[config.mk]
export PLATFORM = asap7
export DESIGN_NAME = mem_access_ctrl
export DESIGN_NICKNAME = d
export VERILOG_FILES = /design/src/rtl/mem_pkg.sv /design/src/rtl/lsu_align.sv /design/src/rtl/mem_access_ctrl.sv
export SDC_FILE = /design/constraint.sdc
export NUM_CORES = 1
export LEC_CHECK = 0
export BUFFER_PORTS_ARGS = -buffer_cell BUFx2_ASAP7_75t_R
export CAP_MARGIN = 25
export CORE_ASPECT_RATIO = 0.75
export CORE_MARGIN = 1.2
export CORE_UTILIZATION = 31
export CORNER = TC
export CTS_CLUSTER_SIZE = 14
export DETAILED_ROUTE_END_ITERATION = 10
export MAX_ROUTING_LAYER = M5
export PLACE_DENSITY = 0.65
export SETUP_SLACK_MARGIN = 5.0
export SYNTH_ARGS = -nofsm -noshare
export SYNTH_HDL_FRONTEND = slang
export SYNTH_SLANG_ARGS = --single-unit
export TNS_END_PERCENT = 5
[constraint.sdc]
# times in ps, capacitances in fF
create_clock -name clock -period 1000 [get_ports clock]
set_input_delay 200 -clock clock [delete_from_list [all_inputs] [get_ports clock]]
set_output_delay 200 -clock clock [all_outputs]
set_load 1 [all_outputs]
[src/rtl/mem_pkg.sv]
// Shared types and constants for the BRAM access controller and its
// load/store alignment helper.
package mem_pkg;

   typedef enum logic [2:0] {
      IDLE     = 3'd0,
      RD_ISSUE = 3'd1,
      RD_WAIT  = 3'd2,
      WRITE    = 3'd3,
      RESP     = 3'd4
   } state_t;

   typedef enum logic {
      FETCH = 1'b0,
      DATA  = 1'b1
   } owner_t;

   localparam logic [2:0] F3_B  = 3'b000;
   localparam logic [2:0] F3_H  = 3'b001;
   localparam logic [2:0] F3_W  = 3'b010;
   localparam logic [2:0] F3_BU = 3'b100;
   localparam logic [2:0] F3_HU = 3'b101;

   // A full-word store can skip the read half of read-modify-write.
   function automatic logic is_word_store(input logic we, input logic [2:0] funct3);
      return we && (funct3 == F3_W);
   endfunction

endpackage

[src/rtl/lsu_align.sv]
// Combinational load extraction/extension, sub-word store merge and
// misalignment / illegal-funct3 detection.
module lsu_align
   import mem_pkg::*;
(
   input  logic        we,
   input  logic [2:0]  funct3,
   input  logic [1:0]  addr_lo,
   input  logic [31:0] rdata,
   input  logic [31:0] wdata,
   output logic        err,
   output logic [31:0] load_data,
   output logic [31:0] merged_data
);

   logic [7:0]  byte_s;
   logic [15:0] half_s;
   logic        illegal_s;
   logic        misaligned_s;

   // Byte and halfword lanes selected by the low address bits.
   always_comb begin
      byte_s = 8'h00;
      case (addr_lo)
         2'd0:    byte_s = rdata[7:0];
         2'd1:    byte_s = rdata[15:8];
         2'd2:    byte_s = rdata[23:16];
         2'd3:    byte_s = rdata[31:24];
         default: byte_s = 8'h00;
      endcase
      if (addr_lo[1]) begin
         half_s = rdata[31:16];
      end else begin
         half_s = rdata[15:0];
      end
   end

   // Stores accept only B/H/W; loads additionally accept BU/HU.
   always_comb begin
      illegal_s = 1'b1;
      case (funct3)
         F3_B, F3_H, F3_W: illegal_s = 1'b0;
         F3_BU, F3_HU:     illegal_s = we;
         default:          illegal_s = 1'b1;
      endcase
      misaligned_s = 1'b0;
      case (funct3[1:0])
         2'b00:   misaligned_s = 1'b0;
         2'b01:   misaligned_s = addr_lo[0];
         2'b10:   misaligned_s = (addr_lo != 2'b00);
         default: misaligned_s = 1'b0;
      endcase
      err = illegal_s || misaligned_s;
   end

   // Load result extension.
   always_comb begin
      load_data = 32'h0000_0000;
      case (funct3)
         F3_B:    load_data = {{24{byte_s[7]}}, byte_s};
         F3_BU:   load_data = {24'h00_0000, byte_s};
         F3_H:    load_data = {{16{half_s[15]}}, half_s};
         F3_HU:   load_data = {16'h0000, half_s};
         F3_W:    load_data = rdata;
         default: load_data = 32'h0000_0000;
      endcase
   end

   // Sub-word store merge into the word just read back.
   always_comb begin
      merged_data = rdata;
      case (funct3[1:0])
         2'b00: begin
            case (addr_lo)
               2'd0:    merged_data[7:0]   = wdata[7:0];
               2'd1:    merged_data[15:8]  = wdata[7:0];
               2'd2:    merged_data[23:16] = wdata[7:0];
               2'd3:    merged_data[31:24] = wdata[7:0];
               default: merged_data = rdata;
            endcase
         end
         2'b01: begin
            if (addr_lo[1]) begin
               merged_data[31:16] = wdata[15:0];
            end else begin
               merged_data[15:0] = wdata[15:0];
            end
         end
         default: merged_data = wdata;
      endcase
   end

endmodule

[src/rtl/mem_access_ctrl.sv]
// Round-robin arbiter and access sequencer sharing one simple-dual-port
// BRAM between instruction fetch and load/store; one access in flight.
module mem_access_ctrl
   import mem_pkg::*;
#(
   parameter int DEPTH  = 128,
   parameter int ADDR_W = $clog2(DEPTH)
) (
   input  logic              clock,
   input  logic              reset,
   input  logic              i_req_valid,
   input  logic [31:0]       i_req_addr,
   output logic              i_req_ready,
   output logic              i_resp_valid,
   output logic [31:0]       i_resp_data,
   output logic              i_resp_err,
   input  logic              d_req_valid,
   input  logic              d_req_we,
   input  logic [31:0]       d_req_addr,
   input  logic [31:0]       d_req_wdata,
   input  logic [2:0]        d_req_funct3,
   output logic              d_req_ready,
   output logic              d_resp_valid,
   output logic [31:0]       d_resp_rdata,
   output logic              d_resp_err,
   output logic              mem_read_enable,
   output logic [ADDR_W-1:0] mem_addr_read,
   output logic              mem_write_enable,
   output logic [ADDR_W-1:0] mem_addr_write,
   output logic [31:0]       mem_data_in,
   input  logic [31:0]       mem_data_out
);

   state_t            state_r, state_s;
   owner_t            last_grant_r, last_grant_s;
   owner_t            owner_r, owner_s;
   logic [ADDR_W+1:0] addr_r, addr_s;
   logic              we_r, we_s;
   logic [31:0]       wdata_r, wdata_s;
   logic [2:0]        funct3_r, funct3_s;
   logic [31:0]       data_r, data_s;
   logic              err_r, err_s;

   logic              grant_fetch_s, grant_data_s;
   logic              al_we_s;
   logic [2:0]        al_funct3_s;
   logic [ADDR_W+1:0] al_addr_s;
   logic [31:0]       al_wdata_s;
   logic              al_err_s;
   logic [31:0]       al_load_s, al_merged_s;
   logic              active_s;
   logic              unused_addr_s;

   assign active_s      = !reset;
   assign unused_addr_s = ^{i_req_addr[31:ADDR_W+2], d_req_addr[31:ADDR_W+2]};

   // Round-robin grant, only while idle; the loser of a tie won last time.
   always_comb begin
      grant_fetch_s = 1'b0;
      grant_data_s  = 1'b0;
      if ((state_r == IDLE) && active_s) begin
         if (i_req_valid && d_req_valid) begin
            if (last_grant_r == DATA) begin
               grant_fetch_s = 1'b1;
            end else begin
               grant_data_s = 1'b1;
            end
         end else begin
            grant_fetch_s = i_req_valid;
            grant_data_s  = d_req_valid;
         end
      end else begin
         grant_fetch_s = 1'b0;
         grant_data_s  = 1'b0;
      end
   end

   // Alignment unit sees the incoming request while idle, latched fields otherwise.
   always_comb begin
      al_we_s     = we_r;
      al_funct3_s = funct3_r;
      al_addr_s   = addr_r;
      al_wdata_s  = wdata_r;
      if (state_r == IDLE) begin
         if (grant_fetch_s) begin
            al_we_s     = 1'b0;
            al_funct3_s = F3_W;
            al_addr_s   = i_req_addr[ADDR_W+1:0];
            al_wdata_s  = 32'h0000_0000;
         end else begin
            al_we_s     = d_req_we;
            al_funct3_s = d_req_funct3;
            al_addr_s   = d_req_addr[ADDR_W+1:0];
            al_wdata_s  = d_req_wdata;
         end
      end else begin
         al_we_s = we_r;
      end
   end

   lsu_align u_align (
      .we          (al_we_s),
      .funct3      (al_funct3_s),
      .addr_lo     (al_addr_s[1:0]),
      .rdata       (mem_data_out),
      .wdata       (al_wdata_s),
      .err         (al_err_s),
      .load_data   (al_load_s),
      .merged_data (al_merged_s)
   );

   // Next-state and datapath update.
   always_comb begin
      state_s      = state_r;
      last_grant_s = last_grant_r;
      owner_s      = owner_r;
      addr_s       = addr_r;
      we_s         = we_r;
      wdata_s      = wdata_r;
      funct3_s     = funct3_r;
      data_s       = data_r;
      err_s        = err_r;
      case (state_r)
         IDLE: begin
            if (grant_fetch_s || grant_data_s) begin
               owner_s      = grant_fetch_s ? FETCH : DATA;
               last_grant_s = grant_fetch_s ? FETCH : DATA;
               addr_s       = al_addr_s;
               we_s         = al_we_s;
               wdata_s      = al_wdata_s;
               funct3_s     = al_funct3_s;
               data_s       = 32'h0000_0000;
               err_s        = al_err_s;
               if (al_err_s) begin
                  state_s = RESP;
               end else if (is_word_store(al_we_s, al_funct3_s)) begin
                  state_s = WRITE;
               end else begin
                  state_s = RD_ISSUE;
               end
            end else begin
               state_s = IDLE;
            end
         end
         RD_ISSUE: state_s = RD_WAIT;
         RD_WAIT: begin
            if (we_r) begin
               data_s  = al_merged_s;
               state_s = WRITE;
            end else begin
               data_s  = al_load_s;
               state_s = RESP;
            end
         end
         WRITE: begin
            data_s  = 32'h0000_0000;
            state_s = RESP;
         end
         RESP:    state_s = IDLE;
         default: state_s = IDLE;
      endcase
   end

   // State and request registers.
   always_ff @(posedge clock) begin
      if (reset) begin
         state_r      <= IDLE;
         last_grant_r <= DATA;
         owner_r      <= FETCH;
         addr_r       <= {(ADDR_W+2){1'b0}};
         we_r         <= 1'b0;
         wdata_r      <= 32'h0000_0000;
         funct3_r     <= 3'b000;
         data_r       <= 32'h0000_0000;
         err_r        <= 1'b0;
      end else begin
         state_r      <= state_s;
         last_grant_r <= last_grant_s;
         owner_r      <= owner_s;
         addr_r       <= addr_s;
         we_r         <= we_s;
         wdata_r      <= wdata_s;
         funct3_r     <= funct3_s;
         data_r       <= data_s;
         err_r        <= err_s;
      end
   end

   assign i_req_ready  = grant_fetch_s;
   assign d_req_ready  = grant_data_s;

   assign i_resp_valid = active_s && (state_r == RESP) && (owner_r == FETCH);
   assign i_resp_data  = i_resp_valid ? data_r : 32'h0000_0000;
   assign i_resp_err   = i_resp_valid && err_r;
   assign d_resp_valid = active_s && (state_r == RESP) && (owner_r == DATA);
   assign d_resp_rdata = d_resp_valid ? data_r : 32'h0000_0000;
   assign d_resp_err   = d_resp_valid && err_r;

   // Strobes are gated by reset so an access cut off mid-flight never lands.
   assign mem_read_enable  = active_s && (state_r == RD_ISSUE);
   assign mem_addr_read    = mem_read_enable ? addr_r[ADDR_W+1:2] : {ADDR_W{1'b0}};
   assign mem_write_enable = active_s && (state_r == WRITE);
   assign mem_addr_write   = mem_write_enable ? addr_r[ADDR_W+1:2] : {ADDR_W{1'b0}};
   assign mem_data_in      = !mem_write_enable ? 32'h0000_0000 :
                             (is_word_store(we_r, funct3_r) ? wdata_r : data_r);

endmodule

[asap7_excerpts/config.mk]
# From asap7/config.mk (excerpt)
# The design's config.mk overrides what is set with ?=.
export DONT_USE_CELLS          = *x1p*_ASAP7* *xp*_ASAP7*
export DONT_USE_CELLS          += SDF* ICG*
export IO_PLACER_H             ?= M4
export IO_PLACER_V             ?= M5
export MIN_ROUTING_LAYER       ?= M2
export MIN_CLK_ROUTING_LAYER   ?= M4
export MAX_ROUTING_LAYER       ?= M7
[asap7_excerpts/tech.lef]
# From asap7/lef/asap7_tech_1x_201209.lef (excerpt)
LAYER M2
  TYPE ROUTING ;
  DIRECTION HORIZONTAL ;
  WIDTH 0.018 ;
  PITCH 0.045 0.036 ;
END M2
LAYER M3
  TYPE ROUTING ;
  DIRECTION VERTICAL ;
  PITCH 0.036 ;
  WIDTH 0.018 ;
END M3
LAYER M4
  TYPE ROUTING ;
  DIRECTION HORIZONTAL ;
  PITCH 0.048 ;
  WIDTH 0.024 ;
END M4
LAYER M5
  TYPE ROUTING ;
  DIRECTION VERTICAL ;
  PITCH 0.048 ;
  WIDTH 0.024 ;
END M5
LAYER M6
  TYPE ROUTING ;
  DIRECTION HORIZONTAL ;
  PITCH 0.064 ;
  WIDTH 0.032 ;
END M6
LAYER M7
  TYPE ROUTING ;
  DIRECTION VERTICAL ;
  PITCH 0.064 ;
  WIDTH 0.032 ;
  TYPE ROUTING ;
  DIRECTION VERTICAL ;
END M7
# From asap7/lef/asap7sc7p5t_28_R_1x_220121a.lef (excerpt)
SITE asap7sc7p5t
  CLASS CORE ;
  SIZE 0.054 BY 0.270 ;
END asap7sc7p5t
[asap7_excerpts/setRC.tcl]
# From asap7/setRC.tcl (excerpt)
# Resistance in kohm and capacitance in fF, per um of wire. Final timing uses extracted values instead.
set_layer_rc -layer M2 -resistance 4.62311E-02 -capacitance 1.84542E-01
set_layer_rc -layer M3 -resistance 3.63251E-02 -capacitance 1.53955E-01
set_layer_rc -layer M4 -resistance 2.03083E-02 -capacitance 1.89434E-01
set_layer_rc -layer M5 -resistance 1.93005E-02 -capacitance 1.71593E-01
set_layer_rc -layer M6 -resistance 1.18619E-02 -capacitance 1.76146E-01
set_layer_rc -layer M7 -resistance 1.25311E-02 -capacitance 1.47030E-01
set_wire_rc -signal -resistance 3.23151E-02 -capacitance 1.73323E-01
set_wire_rc -clock -resistance 5.13971E-02 -capacitance 1.44549E-01
[asap7_excerpts/cells.lib]
/* Excerpt of the cell library that the flow read, with its values unchanged. Cells: for some kinds
   of gate, the type with the most total area after synthesis. Some cells of the worst setup path
   after layout are included. Delay tables are given for some arcs of that path. Units and nominal
   conditions, the same in each file, are given once. Everything else is left out. */
/* asap7/lib/NLDM/asap7sc7p5t_INVBUF_RVT_TT_nldm_220122.lib.gz */
library (asap7sc7p5t_INVBUF_RVT_TT_nldm_211120) {
  delay_model : table_lookup;
  capacitive_load_unit (1,ff);
  leakage_power_unit : "1pW";
  time_unit : "1ps";
  voltage_unit : "1V";
  nom_temperature : 25;
  nom_voltage : 0.7;
  operating_conditions (PVT_0P7V_25C) {
    process : 1;
    temperature : 25;
    voltage : 0.7;
  }
  lu_table_template (delay_template_7x7_x1) {
    variable_1 : input_net_transition;
    variable_2 : total_output_net_capacitance;
  }
  cell (BUFx2_ASAP7_75t_R) {
    area : 0.0729;
    pin (Y) {
      direction : output;
      function : "A";
      timing () {
        related_pin : "A";
        timing_sense : positive_unate;
        timing_type : combinational;
        cell_fall (delay_template_7x7_x1) {
          index_1 ("5, 10, 20, 40, 80, 160, 320");
          index_2 ("1.44, 2.88, 5.76, 11.52, 23.04, 46.08, 92.16");
          values ( \
            "18.469, 21.5177, 26.7805, 36.4587, 55.2937, 92.8053, 167.651", \
            "20.1543, 23.2247, 28.4881, 38.1668, 57.0363, 94.5265, 169.396", \
            "23.8343, 26.8191, 32.0155, 41.7962, 60.6564, 98.2173, 173.081", \
            "30.2713, 33.4216, 38.7057, 48.4234, 67.1997, 104.667, 179.54", \
            "39.1506, 42.5447, 48.1008, 57.9234, 76.8625, 114.324, 189.127", \
            "51.4428, 55.2048, 61.1634, 71.2342, 90.1515, 127.804, 202.553", \
            "67.8243, 72.1925, 78.8022, 89.4095, 108.375, 145.638, 220.33" \
          );
        }
      }
    }
    pin (A) {
      direction : input;
      capacitance : 0.534279;
      rise_capacitance : 0.534279;
      fall_capacitance : 0.53423;
    }
  }
}
/* asap7/lib/NLDM/asap7sc7p5t_OA_RVT_TT_nldm_211120.lib.gz */
library (asap7sc7p5t_OA_RVT_TT_nldm_211120) {
  cell (OA211x2_ASAP7_75t_R) {
    area : 0.11664;
    leakage_power () {
      value : 158.446;
    }
    pin (Y) {
      direction : output;
      function : "(A1 * B * C) + (A2 * B * C)";
    }
    pin (A1) {
      direction : input;
      capacitance : 0.488092;
      rise_capacitance : 0.483123;
      fall_capacitance : 0.488092;
    }
    pin (A2) {
      direction : input;
      capacitance : 0.516908;
      rise_capacitance : 0.516651;
      fall_capacitance : 0.516908;
    }
    pin (B) {
      direction : input;
      capacitance : 0.393812;
      rise_capacitance : 0.393812;
      fall_capacitance : 0.387549;
    }
    pin (C) {
      direction : input;
      capacitance : 0.404454;
      rise_capacitance : 0.404454;
      fall_capacitance : 0.395856;
    }
  }
}
/* asap7/lib/NLDM/asap7sc7p5t_SEQ_RVT_TT_nldm_220123.lib */
library (asap7sc7p5t_SEQ_RVT_TT_nldm_220123) {
  cell (DFFHQNx1_ASAP7_75t_R) {
    area : 0.2916;
    leakage_power () {
      value : 229.737;
    }
    pin (QN) {
      direction : output;
      function : "IQN";
    }
    pin (CLK) {
      direction : input;
      capacitance : 0.474736;
      rise_capacitance : 0.474467;
      fall_capacitance : 0.474736;
    }
    pin (D) {
      direction : input;
      capacitance : 0.558822;
      rise_capacitance : 0.558822;
      fall_capacitance : 0.555706;
    }
    ff (IQN,IQNN) {
      clocked_on : "CLK";
      next_state : "!D";
    }
  }
}
/* asap7/lib/NLDM/asap7sc7p5t_SIMPLE_RVT_TT_nldm_211120.lib.gz */
library (asap7sc7p5t_SIMPLE_RVT_TT_nldm_211120) {
  lu_table_template (delay_template_7x7_x1) {
    variable_1 : input_net_transition;
    variable_2 : total_output_net_capacitance;
  }
  cell (NAND2x1_ASAP7_75t_R) {
    area : 0.08748;
    pin (Y) {
      direction : output;
      function : "(!A) + (!B)";
      timing () {
        related_pin : "B";
        timing_sense : negative_unate;
        timing_type : combinational;
        cell_rise (delay_template_7x7_x1) {
          index_1 ("5, 10, 20, 40, 80, 160, 320");
          index_2 ("0.72, 1.44, 2.88, 5.76, 11.52, 23.04, 46.08");
          values ( \
            "8.419, 11.4826, 17.3441, 28.825, 51.5979, 97.0323, 187.847", \
            "10.162, 13.1686, 19.0423, 30.5922, 53.3917, 98.8044, 189.635", \
            "13.3084, 16.7799, 22.6515, 34.1504, 57.0868, 102.469, 193.251", \
            "17.7759, 22.5123, 29.8862, 41.8162, 64.6018, 110.272, 200.694", \
            "24.1527, 30.6965, 40.686, 55.8825, 79.3889, 124.63, 215.237", \
            "33.4962, 42.2914, 56.0224, 77.1194, 108.249, 155.287, 246.146", \
            "47.5216, 58.9688, 78.0247, 106.629, 149.89, 212.137, 307.112" \
          );
        }
      }
    }
    pin (A) {
      direction : input;
      capacitance : 0.990183;
      rise_capacitance : 0.990183;
      fall_capacitance : 0.953971;
    }
    pin (B) {
      direction : input;
      capacitance : 0.990331;
      rise_capacitance : 0.988843;
      fall_capacitance : 0.990331;
    }
  }
  cell (NOR2x1_ASAP7_75t_R) {
    area : 0.08748;
    leakage_power () {
      value : 82.0628;
    }
    pin (Y) {
      direction : output;
      function : "(!A * !B)";
    }
    pin (A) {
      direction : input;
      capacitance : 1.00136;
      rise_capacitance : 0.963743;
      fall_capacitance : 1.00136;
    }
    pin (B) {
      direction : input;
      capacitance : 1.01718;
      rise_capacitance : 1.01718;
      fall_capacitance : 1.01471;
    }
  }
}
# == Word-level counts from Yosys, hierarchy flattened ==
# Cells that the tools add are included.
# totals
in_bits,136
reg_bits,83
out_inout_bits,118
# op_classes
bitwise,1
n_eq_ne,15
n_mux,41
reduce_logical,24
# ops
op,count
two-way mux 32 bit,8
case mux 32 bit (5 select lines),1
case mux 32 bit (3 select lines),1
case mux 32 bit (2 select lines),1
two-way mux 16 bit,3
two-way mux 8 bit,4
case mux 8 bit (4 select lines),1
two-way mux 3 bit,5
two-way mux 7 bit,2
== test 3 x 2 -> 1 bit (second input constant),4
case mux 3 bit (4 select lines),1
logical AND 1 bit,11
== test 3 bit (second input constant),3
two-way mux 1 bit,9
two-way mux 9 bit,1
== test 2 bit (second input constant),3
== test 3 x 1 -> 1 bit (second input constant),2
zero test 3 bit,2
== test 2 x 1 -> 1 bit (second input constant),2
zero test 2 bit,2
two-way mux 2 bit,2
case mux 1 bit (2 select lines),2
AND reduction 2 bit,2
nonzero test 3 bit,1
other kinds (7),8

# == Logic depth before layout (Yosys ltp) ==
# logic_depth
ltp_word,12
depth_mapped,12

# == By module ==
# A second synthesis with hierarchy kept.
# hier_totals
cells_unflattened,847
area_unflattened_um2,100.879
# modules_own_cells
module,cells_each,instances,area_each_um2
mem_access_ctrl,647,1,78.892
lsu_align,200,1,21.987

# == Worst setup path after synthesis ==
# Ideal clock, no wire load.
# synth_timing
path_type,input port to output port
from,in reset
to,out mem_data_in[22]
cell_stages,8
arrival_time_ps,406.1
n_path_buf,3
required_ps,800.0
path_slack_ps,393.9
cell_sequence,BUFx3 -> INVx2 -> NAND2x1 -> OR3x1 -> BUFx2 -> INVx1 -> BUFx2 -> OA211x2
# synth_between
elab_chain_cells,3
# synth_lines
element,line_no,text
from (decl),mem_access_ctrl.sv:10,"input logic reset,"
zero test 1 bit,mem_access_ctrl.sv:54,assign active_s = !reset;
logical AND 1 bit,mem_access_ctrl.sv:202,assign mem_write_enable = active_s && (state_r == WRITE);
via mem_write_enable,mem_access_ctrl.sv:28,"output logic mem_write_enable,"
two-way mux 32 bit,mem_access_ctrl.sv:204,assign mem_data_in = !mem_write_enable ? 32'h0000_0000 :
to (decl),mem_access_ctrl.sv:30,"output logic [31:0] mem_data_in,"
# The timed path passes the listed nets, and every way through them passes these cells.

# == Final worst setup path ==
# layout_timing
from,in reset
to,out mem_data_in[12]
# layout_between
elab_chain_cells,3
# layout_lines
element,line_no
zero test 1 bit,mem_access_ctrl.sv:54
logical AND 1 bit,mem_access_ctrl.sv:202
two-way mux 32 bit,mem_access_ctrl.sv:204
# No other way between the ends.

# == Use of the excerpt's cells after synthesis ==
# synth_cell_usage
cell,count,total_area_um2
DFFHQNx1,83,24.203
OA211x2,93,10.848
NOR2x1,90,7.873
BUFx2,81,5.905
NAND2x1,57,4.986
other types (29),476,45.912
all cells,880,99.727

# == Worst setup path after layout, arc by arc ==
# Extracted parasitics: loads include the wires, and delays are computed at the effective capacitance, not at the whole load.
# layout_launch
path_type,input port to output port
input_arrival_ps,200.0
# layout_path_arcs
cell,arc,edge_in_out,wire_delay_in_ps,in_slew_ps,output_load_fF,arc_delay_ps
BUFx2,A -> Y,rise -> rise,0.1,0.2,11.18,34.2
INVx2,A -> Y,rise -> fall,3.0,56.7,1.67,15.0
NAND2x1,B -> Y,fall -> rise,0.1,17.3,1.21,14.7
OR3x1,C -> Y,rise -> rise,0.1,31.6,9.89,57.9
INVx1,A -> Y,rise -> fall,0.4,94.5,20.84,94.7
OA211x2,C -> Y,fall -> fall,18.1,176.0,0.70,87.3
BUFx2,A -> Y,fall -> fall,0.1,19.0,1.33,23.2
# layout_path_end
arrival_time_ps,548.8
required_ps,800.0
path_slack_ps,251.2

==> results.md <==
* Root Buffer: BUFx4
* Fmax at 1.34 GHz
* Routed wire length at 3.38 mm
* PwrDens at 4900 mW/mm^2
* Period utilization at 0.749
* Post-Synthesis Cells at 880
* Post-synth cell types at 34
* Overflow after GRT at 0
* Min-delay src: err_r$_SDFFE_PP0P_
* Num CTS Buffers at 9
* Leak at 104 nW
* DRT Pass-1 Iters at 4
* Worst Hold Class: reg2reg
* # diodes at 0
* Die Ht at 17.9 um
* Largest net degree at the start of global routing at 65
* H-Tree Depth at 3
* Ys flop type: DFFHQNx1
* Relative slew slack at 0.138
* # Max-Cap Violations at 0
* Rows at 56
* Setup violators final at 0
* Syn Area/Cell at 0.113 um^2
* Core footprint at 312 um^2
* DRT M2 WL at 1.29 mm
* Slew @ Worst Pin at 276 ps
* Largest cells by area after synthesis: DFFHQNx1 24%, OA211x2 11%, NOR2x1 7.9%
* Finished Core Util at 0.368
* Clock-pin slew on the worst setup and hold paths at 27 ps
* GP Congestion at 0.667
* Mapped Area at 99.7 um^2
* Layout Nets at 1156
* Critical path endpoint category: primary output
* Clk_skew at 4.66 ps
* Arrival @ worst endpoint at 549 ps
* Max VDD drop at 1720 uV
* DR vias/cell at 8.37
* Detailed-route via count at 9520
* Wirelength per Cell at 2.98 um
* Synth area leader: DFFHQNx1
* M3 wire len at 1.35 mm
* Worst skew pair latency at 67 ps
* Final Max Slew Viols at 0
* Fraction of layout cells with a size suffix above 1 at 0.405
* Syn_nets at 1016
* CP Launch Type: input pin
* Post-cts sizing count at 0
* Chip width at 23.1 um
* Post-synth ARST share at 0
* # DRC at 0
* Ports at 254
* Clk sinks at 83
* Post-route cell area at 115 um^2
* Post-DP Area at 112 um^2
* Crit Path Max Fanout at 33
* CTS tree: done
* Min Hold Slack at 67.8 ps
* Setup TNS at 0 ps
* Final min period at 749 ps
* Sequential fraction of the synthesis area at 0.243
* First-pass GRT wire length at 4.84 mm
* #FFs+latches synth at 83
* Initial DRC Count at 335
* RSZ-0062 raised after global routing: no
* Filler cell count in the final layout at 1546
* Most frequent cells in the layout: 208 x BUFx2, 93 x OA211x2, 90 x NOR2x1
* IO buf count at 207
* GRT Overall Usage at 0.122
* Post-DRT Antenna Nets at 0
* HPWL after DPL at 2.50 mm
* Max clock buf depth at 2
* Area Overhead vs Synth at 15.0%
* Initial core utilization at 0.320
* CTS Hold Buffers Added at 0
* Most common cell after layout, fill and taps aside: BUFx2
* Final hold violations at 0
* Vias in the first global route at 7952
* Post-CTS setup repair buffer count at 0
* Reg-to-Reg Start: state_r[2]$_SDFF_PP0_
* Critical Path RT at 800 ps
* Ys Warns at 1
* Share of the synthesized area in the top cell type at 0.243
* CP Class: in2out
* Critical Path Source: reset
* DR WL M4 at 559 um
* Status: finished clean
* DIE AREA at 414 um^2
==> path summary, 6_finish.rpt <==
kind / end / cells past startpoint / slack [ps]
max: mem_data_in[12] / 7 / 251
max reg2reg: data_r[19]$_SDFFE_PP0P_ / 8 / 408
min: err_r$_SDFFE_PP0P_ / 1 / 68
min reg2reg: err_r$_SDFFE_PP0P_ / 1 / 68
==> power by group <==
part           total [mW]  switching, mW  leakage (nW)  internal (mW)
sequential          0.134         0.0130          18.4          0.121
combinational       0.350          0.202          82.5          0.148
clock              0.0784         0.0380          3.01         0.0404
==> metrics by stage <==
| stage | power (mW) | worst slack (ps) | std cells |
|---|---|---|---|
| floorplan | 0.449 | 394 | 880 |
| global placement | 0.477 | 265 | 1120 |
| detailed placement | 0.482 | 263 | 1121 |
| CTS | 0.557 | 263 | 1137 |
| global route | 0.579 | 236 | 1137 |
| finish | 0.563 | 251 | 1137 |
==> routing by layer <==
layer | track usage | share of wire
M2 | 0.240 | 0.38
M3 | 0.156 | 0.40
M4 | 0.0347 | 0.17
M5 | 0.0306 | 0.053
M6 | - | 0
M7 | - | 0
==> Yosys cell counts, drive strengths merged (8+ instances only) <==
master  number
INV         84
AO22        41
OR2          8
OA21        27
NOR2        90
AO32        26
NAND2       58
OR3         45
DFFHQN      83
OR4         11
AO221       40
AO21        54
AO222        8
OA211       93
BUF         88
AND3        64
AND2        39
==> worst max-delay path, cell delays in order <==
cell	delay (ps)
BUFx2	34
INVx2	15
NAND2x1	15
OR3x1	58
INVx1	95
OA211x2	87
BUFx2	23
==> cells by family after synthesis <==
group	Yosys count	share of synthesized area
AND/OR/NAND/NOR	321	0.286
AO/OA/AOI/OAI	304	0.366
buffers and inverters	172	0.105
flip-flops	83	0.243
==> cell type report <==
cell class / count / area (um^2) / share of cell area
multi-input cells: 625 / 65.0 / 0.567
repair buffers: 217 / 16.1 / 0.140
inverters: 84 / 3.69 / 0.0322
well taps: 112 / 3.27 / 0.0285
clock buffers: 13 / 1.98 / 0.0173
flip-flops and latches: 83 / 24.2 / 0.211
clock inverters: 3 / 0.467 / 0.00407
==> state kept, by name, summed over array words and instances (netlist names) <==
signal	flops
funct3_r	3
state_r	3
err_r	1
data_r	32
last_grant_r	1
owner_r	1
wdata_r	32
addr_r	9
we_r	1
No activity file was read; power rests on OpenSTA's default activity.
